===== src/rtl/seg_pkg.sv =====
`default_nettype none
// ============================================================================
// seg_pkg : segment patterns, blanking constants and FSM state type
// Revision : 1.0
// ============================================================================
package seg_pkg;

  // Active-low g..a patterns, dp excluded
  localparam logic [6:0] SEG_0 = 7'h40;
  localparam logic [6:0] SEG_1 = 7'h79;
  localparam logic [6:0] SEG_2 = 7'h24;
  localparam logic [6:0] SEG_3 = 7'h30;
  localparam logic [6:0] SEG_4 = 7'h19;
  localparam logic [6:0] SEG_5 = 7'h12;
  localparam logic [6:0] SEG_6 = 7'h02;
  localparam logic [6:0] SEG_7 = 7'h78;
  localparam logic [6:0] SEG_8 = 7'h00;
  localparam logic [6:0] SEG_9 = 7'h10;
  localparam logic [6:0] SEG_A = 7'h08;
  localparam logic [6:0] SEG_B = 7'h03;
  localparam logic [6:0] SEG_C = 7'h46;
  localparam logic [6:0] SEG_D = 7'h21;
  localparam logic [6:0] SEG_E = 7'h06;
  localparam logic [6:0] SEG_F = 7'h0E;

  localparam logic [7:0] SEG_OFF = 8'hFF;
  localparam logic [7:0] SEL_OFF = 8'hFF;

  typedef enum logic [0:0] {
    ST_BLANK = 1'b0,
    ST_SHOW  = 1'b1
  } state_e;

endpackage
`default_nettype wire


===== src/rtl/seg_decode.sv =====
`default_nettype none
// ============================================================================
// seg_decode : hex nibble to active-low 7-segment pattern (g..a)
// Revision   : 1.0
// ============================================================================
module seg_decode
  import seg_pkg::*;
(
  input  logic [3:0] nibble_i,
  output logic [6:0] seg_n_o
);

  always_comb begin
    seg_n_o = SEG_8;
    case (nibble_i)
      4'h0:    seg_n_o = SEG_0;
      4'h1:    seg_n_o = SEG_1;
      4'h2:    seg_n_o = SEG_2;
      4'h3:    seg_n_o = SEG_3;
      4'h4:    seg_n_o = SEG_4;
      4'h5:    seg_n_o = SEG_5;
      4'h6:    seg_n_o = SEG_6;
      4'h7:    seg_n_o = SEG_7;
      4'h8:    seg_n_o = SEG_8;
      4'h9:    seg_n_o = SEG_9;
      4'hA:    seg_n_o = SEG_A;
      4'hB:    seg_n_o = SEG_B;
      4'hC:    seg_n_o = SEG_C;
      4'hD:    seg_n_o = SEG_D;
      4'hE:    seg_n_o = SEG_E;
      default: seg_n_o = SEG_F;
    endcase
  end

endmodule
`default_nettype wire


===== src/rtl/seg_scan_ctrl.sv =====
`default_nettype none
// ============================================================================
// seg_scan_ctrl : 8-digit multiplexed 7-segment scanner with blanking
// Revision      : 1.0
// ============================================================================
module seg_scan_ctrl
  import seg_pkg::*;
#(
  parameter int unsigned SCAN_DIV  = 50000,
  parameter int unsigned BLANK_CYC = 500
)
(
  input  logic       clk,
  input  logic       rst,
  input  logic       wr_en,
  input  logic [2:0] wr_addr,
  input  logic [3:0] wr_data,
  input  logic       wr_dp,
  input  logic [7:0] digit_en,
  output logic [7:0] sel,
  output logic [7:0] seg,
  output logic       frame_done
);

  localparam int unsigned      CNT_W      = $clog2(SCAN_DIV);
  localparam logic [CNT_W-1:0] SHOW_LAST  = CNT_W'(SCAN_DIV - 1);
  localparam logic [CNT_W-1:0] BLANK_LAST = CNT_W'(BLANK_CYC - 1);

  state_e           state_q, state_d;
  logic [2:0]       dig_q, dig_d;
  logic [CNT_W-1:0] cnt_q, cnt_d;
  logic             frame_q, frame_d;
  logic [4:0]       dbuf_q [8];
  logic [7:0]       sel_q, sel_d;
  logic [7:0]       seg_q, seg_d;
  logic [4:0]       cur_entry;
  logic [6:0]       cur_pat;
  logic             lit;

  always_ff @(posedge clk) begin
    if (rst) begin
      for (int i = 0; i < 8; i++) dbuf_q[i] <= '0;
    end else if (wr_en) begin
      dbuf_q[wr_addr] <= {wr_dp, wr_data};
    end
  end

  always_ff @(posedge clk) begin
    if (rst) begin
      state_q <= ST_BLANK;
      dig_q   <= '0;
      cnt_q   <= '0;
      frame_q <= 1'b0;
      sel_q   <= SEL_OFF;
      seg_q   <= SEG_OFF;
    end else begin
      state_q <= state_d;
      dig_q   <= dig_d;
      cnt_q   <= cnt_d;
      frame_q <= frame_d;
      sel_q   <= sel_d;
      seg_q   <= seg_d;
    end
  end

  always_comb begin
    state_d = state_q;
    dig_d   = dig_q;
    cnt_d   = cnt_q + CNT_W'(1);
    frame_d = 1'b0;
    case (state_q)
      ST_BLANK: begin
        if (cnt_q == BLANK_LAST) begin
          state_d = ST_SHOW;
          cnt_d   = '0;
        end
      end
      ST_SHOW: begin
        if (cnt_q == SHOW_LAST) begin
          state_d = ST_BLANK;
          cnt_d   = '0;
          dig_d   = dig_q + 3'd1;
          frame_d = (dig_q == 3'd7);
        end
      end
      default: begin
        state_d = ST_BLANK;
        cnt_d   = '0;
      end
    endcase
  end

  // sel and seg come from the same dig_q on the same edge, so they never disagree
  assign cur_entry = dbuf_q[dig_q];

  seg_decode u_seg_decode (
    .nibble_i (cur_entry[3:0]),
    .seg_n_o  (cur_pat)
  );

  always_comb begin
    lit   = (state_q == ST_SHOW) && digit_en[dig_q];
    sel_d = SEL_OFF;
    seg_d = SEG_OFF;
    if (lit) begin
      sel_d = ~(8'd1 << dig_q);
      seg_d = {~cur_entry[4], cur_pat};
    end
  end

  assign sel        = sel_q;
  assign seg        = seg_q;
  assign frame_done = frame_q;

endmodule
`default_nettype wire


===== config.mk =====
export PLATFORM = asap7
export DESIGN_NAME = seg_scan_ctrl
export DESIGN_NICKNAME = d
export VERILOG_FILES = /design/src/rtl/seg_pkg.sv /design/src/rtl/seg_decode.sv /design/src/rtl/seg_scan_ctrl.sv
export SDC_FILE = /design/constraint.sdc
export NUM_CORES = 1
export LEC_CHECK = 0
export BUFFER_PORTS_ARGS = -buffer_cell BUFx2_ASAP7_75t_R
export CAP_MARGIN = 5
export CORE_MARGIN = 1
export CORE_UTILIZATION = 54
export CORNER = WC
export CTS_CLUSTER_SIZE = 30
export DETAILED_ROUTE_END_ITERATION = 16
export GPL_ROUTABILITY_DRIVEN = 0
export PLACE_DENSITY = 0.77
export SLEW_MARGIN = 20
export SYNTH_ARGS = -nofsm -noshare
export SYNTH_HDL_FRONTEND = slang
export SYNTH_HIERARCHICAL = 1
export SYNTH_MINIMUM_KEEP_SIZE = 0
export SYNTH_SLANG_ARGS = --single-unit

===== constraint.sdc =====
# times in ps, capacitances in fF
create_clock -name clk -period 480 [get_ports clk]
set_input_delay 96 -clock clk [delete_from_list [all_inputs] [get_ports clk]]
set_output_delay 96 -clock clk [all_outputs]
set_load 1 [all_outputs]

==> key figures, run 1 <==
Power and ir drop
  – PwrDens: 4321 nW/um^2
  – Peak VDD IR: 2178 uV
  – Leakage Power: between 0.8 and 0.9 uW

Critical path
  – Crit path buf inv count: 1
  – Top delay family on crit path: compound AO/OA/AOI/OAI gates
  – Biggest cell delay along the critical path: 114 ps
  – Cell-by-cell trace of the critical path: BUFx3, NAND2x1, OA211x2, OR3x1, OA21x2, AND3x4, AO21x1, AO21x1, OR3x1
  – Worst setup SP type: flip-flop
  – Data required time of the worst path: 574 ps
  – Crit path max fanout: 7
  – Crit path kind: flip-flop to flip-flop
  – Worst endpoint data arrival time: just under 600 ps
  – CP Capture Type: flip-flop
  – Slowest cell on crit path: DFFHQNx1

STA
  – RSZ-0062 raised after global routing: true
  – Tmin final: 487.6 ps
  – Final setup margin: -7.648 ps
  – Setup TNS: -28.18 ps
  – Worst-margin pin slew: 225.2 ps
  – Slew Limit Headroom: 29.63%
  – Final hold vios: 0
  – Worst Skew: 9.628 ps
  – Setup-failing EPs final: 5
  – Max Clock Freq: 2.051 GHz
  – Max Slew Vio Count: 0
  – Final period utilization: 101.6%

Status
  – Failing checks: negative setup slack
  – Status: finished with violations

Routing
  – Wirelength per Cell: approximately 1.8 um
  – DRC Markers: 0
  – Final WL: 988 um
  – Vias per cell: 6.929
  – DR pass1 iterations: 5
  – Starting DRC count in detailed routing: 91
  – DR vias: roughly 3900
  – Antenna-violating nets left: 0

Synth
  – Cells after Synth: 443
  – #FFs+latches synth: 80
  – Synthesized area per cell: 0.1329 sq um
  – Post-synth top area share: 39.63%
  – Post-Syn Nets: 462
  – Synth area leader: DFFHQNx1
  – Netlist cell types: 37
  – Mapped cell area: 58.86 sq um
  – Seq/Total Area, Yosys: 39.63%
  – Area contributors post-synth: DFFHQNx1 40%, OAI21x1 6.1%, NOR3x1 5.4%
  – Synthesis warning total: 33

Place
  – Post-DP HPWL: 725.5 um
  – # port buffers: 35

Job
  – # Max-Cap Violations: 0

Floorplanning
  – Die Span Y: 12.44 um
  – Starting Density: 55.33%
  – Die ar.: 154.8 sq um
  – CORE AREA: around 110 sq um
  – Row cnt: 38
  – # IOs: 36
  – Chip width: 12.44 um

Clock network
  – CTS Sinks: 80
  – Hold Buf Count CTS: 0
  – Total CTS buffers: 9
  – H-tree levels: 3
  – CTS Buffer Depth: 2
  – Insertion delay of the later-clocked pin in the worst-skew pair: a little under 100 ps
  – Clk slew on worst S/H paths: 59 ps
  – Clock root buffer: BUFx2
  – CTS tree: done

Final layout
  – Share of layout cells above drive strength 1: 33.26%
  – Filler cells: 557
  – Final Net Count: 499
  – Syn-to-layout area delta: 9.662%
  – N_diodes: 0
  – Post-layout util: 60.68%

Global routing
  – First-pass GRT wire length: 1.631 mm
  – GRT overflow: 0
  – Largest net degree at the start of global routing: 42
  – Vias in the first global route: 3572
  – GRT Overall Usage: under 10%

Hold path
  – Hold Path Class: input pin to flip-flop
==> synthesized netlist by cell type, drive strengths merged <==
master and n:
AOI221 1, OA211 17, OR2 8, AO31 1
OR5 13, MAJ 1, OA21 26, NOR2 5
AO22 1, XNOR2 4, AO221 1, OAI21 31
AND5 8, BUF 33, AND4 9, INV 55
OA31 3, NAND2 22, OR3 22, AO211 2
AOI21 1, AND3 15, OR4 13, DFFHQN 80
XOR2 2, AO21 34, AND2 14, AOI211 1
NOR3 20
==> cell families (layout without fill, tap and decap cells) <==
kind of cell | after synthesis | in the layout | share of synthesized area [%]
and+or+nand+nor | 149 | 149 | 26.26
DFF | 80 | 80 | 39.63
buffers and inverters | 88 | 129 | 9.562
adders and majority gates | 1 | 1 | 0.2229
AOI/OAI and AO/OA | 119 | 119 | 22.69
xor gates and xnor gates | 6 | 6 | 1.635
==> cell usage in the layout, fill, tap and decap left out, drive strengths merged, types with 2 or more instances in the layout <==
cell	count
DFFHQN	80
BUF	73
INV	56
AO21	34
OAI21	31
OA21	26
NAND2	22
OR3	22
NOR3	20
OA211	17
AND3	15
AND2	14
OR5	13
OR4	13
AND4	9
OR2	8
AND5	8
NOR2	5
XNOR2	4
OA31	3
XOR2	2
AO211	2
==> worst reg2reg max path, stage delays in order, from the launching register on <==
cell	delay [ps]
DFFHQNx1	114
BUFx3	48
NAND2x1	14
OA211x2	57
OR3x1	47
OA21x2	45
AND3x4	56
AO21x1	33
AO21x1	30
OR3x1	41
==> repair_timing <==
action,CTS,global route
endpoints found under the setup margin,0,7
gates resized for setup,0,13
setup buffers,0,1
==> layout make-up <==
cell class | instances | area [sq um] | share of cell area [%]
Tap cell | 76 | 2.216 | 3.433
Inverter | 55 | 2.624 | 4.066
Clock inverter | 1 | 0.07290 | 0.1129
Timing Repair Buffer | 59 | 4.651 | 7.206
Clock buffer | 14 | 1.560 | 2.417
Sequential cell | 80 | 23.33 | 36.14
Multi-Input combinational cell | 275 | 30.09 | 46.62
==> registers in the layout (all words and copies together), names as in the netlist, named ones only <==
name	cells
dbuf_q	40
cnt_q	16
seg	8
sel	8
dig_q	3
frame_done	1
state_q	1
==> where the power goes <==
group	internal, uW	switching, uW	leakage [uW]
logic	10.9	11.4	0.632
registers	158	2.50	0.217
clock network	44.7	50.5	0.0275
==> per-layer routing <==
| layer | track usage (%) | routed length (um) | vias to the layer above |
|---|---|---|---|
| M1 | - | - | 1630 |
| M2 | 19.68 | 417 | 2065 |
| M3 | 15.04 | 466 | 170 |
| M4 | 3.132 | 89 | 15 |
| M5 | 1.715 | 14 | 0 |
| M6 | 0 | 0 | 0 |
| M7 | 0 | 0 | - |
==> stage by stage <==
step	cells	worst slack (ps)	cell area (sq um)	power [uW]	hold slack, ps
floorplan	443	2.067	58.93	185.0	96.78
global placement	542	19.47	62.33	189.6	99.71
detailed placement	542	12.04	62.33	189.9	100.5
CTS	557	1.010	63.96	278.8	12.31
global route	560	-19.67	64.55	286.6	6.323
finish	560	-7.648	64.55	278.9	15.04
==> worst paths after layout <==
| path | from | to | slack, ps | cells after the start |
|---|---|---|---|---|
| min reg2reg | dbuf_q[4][4]$_SDFFCE_PN0P_ | dbuf_q[4][4]$_SDFFCE_PN0P_ | 99 | 2 |
| min | rst | state_q$_SDFF_PP0_ | 15 | 2 |
| max | flip-flop | seg[6]$_SDFF_PP1_ | -8 | 9 |
| max reg2reg | flip-flop | seg[6]$_SDFF_PP1_ | -8 | 9 |
Note: power is estimated with default switching activity, not from simulation.
==> inputs of run 2 (changes only) <==
--- a/config.mk
+++ b/config.mk
@@ -14,6 +14,7 @@
 export DETAILED_ROUTE_END_ITERATION = 16
 export GPL_ROUTABILITY_DRIVEN = 0
 export PLACE_DENSITY = 0.77
+export SKIP_LAST_GASP = 1
 export SLEW_MARGIN = 20
 export SYNTH_ARGS = -nofsm -noshare
 export SYNTH_HDL_FRONTEND = slang
==> run 2 against run 1 <==
  * Sequential power hardly changed
  * Via count fell by 0.23%
  * Critical path type unchanged
  * Sequential share of layout area is the same
  * The flow still finishes with violations (negative setup slack)
  * Critical endpoint unchanged
  * Register-to-register slack about the same
  * Utilization is the same
  * Final cell count stayed put
  * Critical path depth did not move
  * Clock skew increased by 0.21 ps
  * Non-clock buffer count unchanged
  * Cell area unchanged
==> key figures, run 2 (synthesis results as in run 1) <==
Status
  – Status: finished with violations
  – Failing checks: negative setup slack

Floorplanning
  – CORE AREA: 106.4 sq um
  – # IOs: 36
  – Die Span Y: 12.44 um
  – Starting Density: 55.33%
  – Row cnt: 38
  – Die ar.: about 150 sq um
  – Chip width: 12.44 um

Final layout
  – Largest Register: dbuf_q
  – N_diodes: 0
  – Largest registers: dbuf_q x40, cnt_q x16
  – Syn-to-layout area delta: 9.662%
  – Most frequent cells in the layout: 80 x DFFHQNx1, 60 x BUFx2, 50 x INVx1
  – Register Area: 23.33 sq um
  – Non-filler cells, final: 560
  – Filler cells: 557
  – Largest register FFs: 40
  – Footprint of the multi-input gates: 30.09 sq um
  – Final Net Count: 499
  – Share of layout cells above drive strength 1: 33.26%
  – Commonest non-fill, non-tap cell in the layout: DFFHQNx1

STA
  – Setup-failing EPs final: 5
  – Setup TNS: -31.31 ps
  – Final hold vios: 0
  – Final period utilization: 101.7%
  – Worst-margin pin slew: around 230 ps
  – Max Slew Vio Count: 0
  – Worst Skew: 9.843 ps
  – Slew Limit Headroom: 29.60%
  – Max Clock Freq: 2.049 GHz
  – RSZ-0062 raised after global routing: true
  – Tmin final: 488.0 ps
  – Final setup margin: -7.957 ps

Critical path
  – Top delay family on crit path: compound AO/OA/AOI/OAI gates
  – Worst endpoint data arrival time: 583 ps
  – CP Capture Type: flip-flop
  – Cell-by-cell trace of the critical path: BUFx3, NAND2x1, OA211x2, OR3x1, OA21x2, AND3x4, AO21x1, AO21x1, OR3x1
  – Worst Reg-to-Reg Cells: 9
  – Data required time of the worst path: 575 ps
  – Worst setup SP type: flip-flop
  – Crit path to: seg[6]$_SDFF_PP1_
  – Crit path buf inv count: 1
  – Crit path max fanout: 7
  – R2r setup slk: -8 ps
  – Stages on worst setup path: 9
  – Slowest cell on crit path: DFFHQNx1
  – Reg-to-Reg End: seg[6]$_SDFF_PP1_
  – Crit path kind: flip-flop to flip-flop
  – Biggest cell delay along the critical path: 114 ps

Hold path
  – Hold path depth: 2
  – Hold Path Class: input pin to flip-flop

Routing
  – Vias per cell: slightly below 7
  – DRC Markers: 0
  – Antenna-violating nets left: 0
  – Final WL: slightly below 1 mm
  – DR vias: just under 4000
  – DR pass1 iterations: 5
  – Wirelength per Cell: around 1.8 um
  – Starting DRC count in detailed routing: 91

Global routing
  – Largest net degree at the start of global routing: 42
  – First-pass GRT wire length: 1.631 mm
  – Vias in the first global route: 3572
  – GRT overflow: 0
  – GRT Overall Usage: ~8%

Clock network
  – Insertion delay of the later-clocked pin in the worst-skew pair: 98 ps
  – CTS Buffer Depth: 2
  – CTS tree: done
  – Total CTS buffers: 9
  – Hold Buf Count CTS: 0
  – H-tree levels: 3
  – CTS Sinks: 80
  – Clk slew on worst S/H paths: 59 ps
  – Clock root buffer: BUFx2

Job
  – # Max-Cap Violations: 0

Power and ir drop
  – Peak VDD IR: roughly 2200 uV
  – Total power draw: 278.9 uW
  – Leakage Power: around 0.88 uW
  – PwrDens: 4321 nW/um^2

Place
  – Post-DP HPWL: 725.5 um
  – Placed cells: 542
  – # port buffers: 35
[run 2: cell counts in the layout (fill, tap and decap cells not counted)]
Identical to the previous run, type by type.
[run 2: stage by stage]
stage / util (%) / setup WS (ps) / hold WS (ps) / instance area (sq um)
2_1_floorplan: - / 2.067 / 96.78 / 58.93
3_3_place_gp: 58.59 / 19.47 / 99.71 / 62.33
3_5_place_dp: 58.59 / 12.04 / 100.5 / 62.33
4_1_cts: 60.13 / 1.010 / 12.31 / 63.96
5_1_grt: 60.68 / -19.67 / 6.323 / 64.55
6_report: 60.68 / -7.957 / 15.04 / 64.55
[run 2: what timing repair did]
item / in CTS / in global routing
setup buffers: 0 / 1
gates resized for setup: 0 / 13
endpoints found under the hold margin: 0 / 0
setup endpoints to repair: 0 / 7
[run 2: worst reg2reg max path: stages (launching register included)]
cell and delay [ps]:
DFFHQNx1 114, BUFx3 48, NAND2x1 14, OA211x2 57, OR3x1 47, OA21x2 46, AND3x4 56, AO21x1 33
AO21x1 30, OR3x1 41
[run 2: worst min path at each step]
| stage | start | endpoint | slack [ps] |
|---|---|---|---|
| floorplan | dbuf_q[0][4]$_SDFFCE_PN0P_ | dbuf_q[0][4]$_SDFFCE_PN0P_ | 97 |
| global placement | dbuf_q[6][1]$_SDFFCE_PN0P_ | dbuf_q[6][1]$_SDFFCE_PN0P_ | 100 |
| detailed placement | dbuf_q[6][2]$_SDFFCE_PN0P_ | dbuf_q[6][2]$_SDFFCE_PN0P_ | 101 |
| CTS | rst | state_q$_SDFF_PP0_ | 12 |
| global route | rst | state_q$_SDFF_PP0_ | 6 |
| finish | rst | state_q$_SDFF_PP0_ | 15 |
[run 2: final cells by class]
class                   count  area share, %
flip-flops and latches     80          36.14
repair buffers             59          7.206
clock buffers              14          2.417
multi-input cells         275          46.62
inverters                  55          4.066
clock inverters             1         0.1129
well taps                  76          3.433
[run 2: report_power, final]
group          switching, uW  internal, uW  leakage, uW
clock                   50.5          44.7       0.0275
combinational           11.4          10.9        0.632
sequential              2.50           158        0.217
total                   64.4           214        0.877
[run 2: routing by layer]
| layer | share of wire [%] | GRT usage [%] | routed length [um] | up-vias |
|---|---|---|---|---|
| M1 | - | - | - | 1630 |
| M7 | 0 | 0 | 0 | - |
| M3 | 47 | 15.04 | 467 | 162 |
| M5 | 1.4 | 1.715 | 14 | 0 |
| M2 | 42 | 19.68 | 416 | 2064 |
| M4 | 9.1 | 3.132 | 90 | 15 |
| M6 | 0 | 0 | 0 | 0 |
==> inputs of run 3 (changes only) <==
--- a/config.mk
+++ b/config.mk
@@ -5,6 +5,7 @@
 export SDC_FILE = /design/constraint.sdc
 export NUM_CORES = 1
 export LEC_CHECK = 0
+export ABC_AREA = 1
 export BUFFER_PORTS_ARGS = -buffer_cell BUFx2_ASAP7_75t_R
 export CAP_MARGIN = 5
 export CORE_MARGIN = 1
@@ -13,6 +14,7 @@
 export CTS_CLUSTER_SIZE = 30
 export DETAILED_ROUTE_END_ITERATION = 16
 export GPL_ROUTABILITY_DRIVEN = 0
+export HOLD_SLACK_MARGIN = 12.0
 export PLACE_DENSITY = 0.77
 export SKIP_LAST_GASP = 1
 export SLEW_MARGIN = 20
==> run 3 against run 2 <==
  * The flow now finishes without violations
  * Clock skew grew 1.2 ps
  * Sequential cell count is the same
  * Global-route usage shrank 0.35 points
  * Synthesized cell count grew 0.90%
  * Cell area grew 5.0%
  * Sequential share of layout area shrank 1.7 points
  * Register-to-register slack gained 20 ps
  * Area after synthesis grew 3.8%
  * Wire length shrank 1.8%
  * Via count shrank 3.6%
  * Highest routed layer unchanged
==> key figures, run 3 <==
Status
  – Status: finished clean

Routing
  – Wirelength per Cell: 1.671 um
  – Wire length on M4: 68 um
  – WL M2: 401 um
  – Vias per cell: 6.431
  – DR vias: 3730
  – Antenna-violating nets left: 0
  – DRC Markers: 0
  – Final WL: 969 um
  – M3 routed WL: roughly 480 um
  – DR pass1 iterations: 4
  – Starting DRC count in detailed routing: 42

Hold path
  – Hold Path Class: input pin to flip-flop

Synth
  – Mapped cell area: 61.09 sq um
  – FFs w/ async S/R, synth: 0%
  – Post-synth top area share: 38.19%
  – Seq/Total Area, Yosys: between 30% and 40%
  – Cells after Synth: 447
  – Netlist cell types: 34
  – Synthesized area per cell: 0.1367 sq um
  – Top post-synthesis cells by count: 80 x DFFHQNx1, 61 x NAND2x1, 49 x AO21x1, 49 x INVx1, 42 x NOR2x1
  – Synth area leader: DFFHQNx1
  – Area contributors post-synth: DFFHQNx1 38%, OAI22x1 9.5%, NAND2x1 8.7%
  – #FFs+latches synth: 80
  – Synthesis warning total: 33
  – Most common flop cell mapped by yosys: DFFHQNx1
  – Post-Syn Nets: 466
  – Most common cell in the synthesized netlist: DFFHQNx1

Clock network
  – H-tree levels: 3
  – CTS Buffer Depth: 2
  – CTS tree: done
  – Clock root buffer: BUFx2
  – CTS Sinks: 80
  – Insertion delay of the later-clocked pin in the worst-skew pair: approximately 100 ps
  – Total CTS buffers: 9
  – Clk slew on worst S/H paths: 62 ps

Power and ir drop
  – PwrDens: 4154 nW/um^2
  – Leakage Power: 0.8533 uW
  – Peak VDD IR: 2313 uV

Job
  – # Max-Cap Violations: 0

STA
  – Final setup margin: 12.03 ps
  – Max Slew Vio Count: 0
  – Setup-failing EPs final: 0
  – Final hold vios: 0
  – Tmin final: 468.0 ps
  – Worst Skew: 11.04 ps
  – WHS: 37.41 ps
  – RSZ-0062 raised after global routing: true
  – Final period utilization: 97.49%
  – Slew Limit Headroom: 39.96%
  – Max Clock Freq: between 2 and 2.5 GHz
  – Worst-margin pin slew: 192.1 ps

Critical path
  – Crit path kind: flip-flop to flip-flop
  – Worst setup SP type: flip-flop
  – Crit path max fanout: 10
  – Data required time of the worst path: 559 ps
  – Worst endpoint data arrival time: 547 ps
  – CP Capture Type: flip-flop

Final layout
  – Largest Register: dbuf_q
  – Largest register FFs: 40
  – N_diodes: 0
  – Largest registers: dbuf_q x40, cnt_q x16
  – Filler cells: 583
  – Final Net Count: 516
  – Share of layout cells above drive strength 1: about 25%
  – Syn-to-layout area delta: 10.93%
  – Most frequent cells in the layout: 80 x DFFHQNx1, 59 x NAND2x1, 55 x BUFx2
  – Commonest non-fill, non-tap cell in the layout: DFFHQNx1

Place
  – Post-DP HPWL: roughly 730 um
  – Dpl ws: -13.59 ps
  – # port buffers: 35

Global routing
  – First-pass GRT wire length: 1.625 mm
  – Largest net degree at the start of global routing: 21
  – GRT Overall Usage: under 10%
  – Vias in the first global route: 3507
  – GRT overflow: 0

Floorplanning
  – Die ar.: ~160 sq um
  – Starting Density: a little over half
  – CORE AREA: 111.5 sq um
  – # IOs: 36
  – Row cnt: 39
  – Die Span Y: 12.64 um
  – Chip width: 12.64 um
run 3: cell types whose count changed after synthesis, moves of 11 or more:
cell | previous run | this run
OA21x2 | 26 | 3
OR4x1 | 13 | 0
BUFx2 | 26 | 7
NAND2x1 | 22 | 61
NAND2x2 | 0 | 11
OR5x1 | 13 | 0
NOR2x1 | 5 | 42
AO21x1 | 34 | 49
OAI22x1 | 0 | 40
OAI21x1 | 31 | 17
OR3x1 | 21 | 1
AOI21x1 | 1 | 12
OA211x2 | 17 | 0
run 3: cell type report:
class / instances / area (sq um) / area share [%]
Multi-Input combinational cell: 294 / 32.82 / 48.43
Sequential cell: 80 / 23.33 / 34.42
Timing Repair Buffer: 55 / 4.491 / 6.627
Inverter: 56 / 2.814 / 4.152
Tap cell: 78 / 2.274 / 3.356
Clock buffer: 12 / 1.414 / 2.087
Clock inverter: 4 / 0.5686 / 0.8391
Timing Repair inverter: 1 / 0.05832 / 0.08606
run 3: logic make-up after synthesis:
family | synth area share, %
and+or+nand+nor | 28.33
AOI/OAI and AO/OA | 23.08
DFF | 38.19
buffers and inverters | 8.282
xor gates and xnor gates | 2.124
run 3: per-layer routing:
metal  GRT usage (%)  up-vias  share of wire (%)
M7                 0        -                  0
M6                 0        0                  0
M5             2.523        0                2.3
M4             2.146       24                7.0
M3             14.65      146                 49
M2             18.50     1993                 41
M1                 -     1567                  -
run 3: worst paths after layout:
path | end | startpoint | slack [ps] | cells past startpoint
hold / removal | frame_done$_SDFF_PP0_ | rst | 37 | 3
setup / recovery | seg[5]$_SDFF_PP1_ | flip-flop | 12 | 11
setup reg to reg | seg[5]$_SDFF_PP1_ | flip-flop | 12 | 11
hold reg to reg | dbuf_q[6][0]$_SDFFCE_PN0P_ | dbuf_q[6][0]$_SDFFCE_PN0P_ | 76 | 1
run 3: through the flow:
step                      setup TNS (ps)  power, uW  instances  cell area, sq um  util, %
after CTS                              0      283.0        575             67.11    60.22
final                                  0      281.5        580             67.77    60.81
after global routing              -1.240      289.3        580             67.77    60.81
after global placement            -5.165      186.8        559             65.00    58.32
after floorplan                        0      182.8        447             61.09        -
after detailed placement          -30.51      187.0        559             65.00    58.32
run 3: report_power, final:
| group | internal (uW) | switching (uW) | total (uW) | leakage [uW] |
|---|---|---|---|---|
| Combinational | 7.52 | 12.9 | 21.1 | 0.606 |
| Sequential | 157 | 2.09 | 160 | 0.216 |
| Clock | 45.0 | 55.9 | 101 | 0.0303 |
| Total | 210 | 70.9 | 282 | 0.853 |
run 3: what timing repair did:
action,in CTS,in global routing
setup buffers,0,1
cloned,0,3
endpoints found under the hold margin,0,1
setup endpoints to repair,6,4
resized for setup,3,11
hold buffers,0,1
pin swaps,0,0
run 3: critical path, cell delays in order (launching register included):
cell      delay (ps)
DFFHQNx1         110
BUFx6f            44
AO21x1            34
AO21x1            36
AO21x1            40
NAND2x2           36
BUFx6f            39
NAND2x2           16
XOR2x1            43
NOR2x2            15
INVx1             14
NAND2x1           17
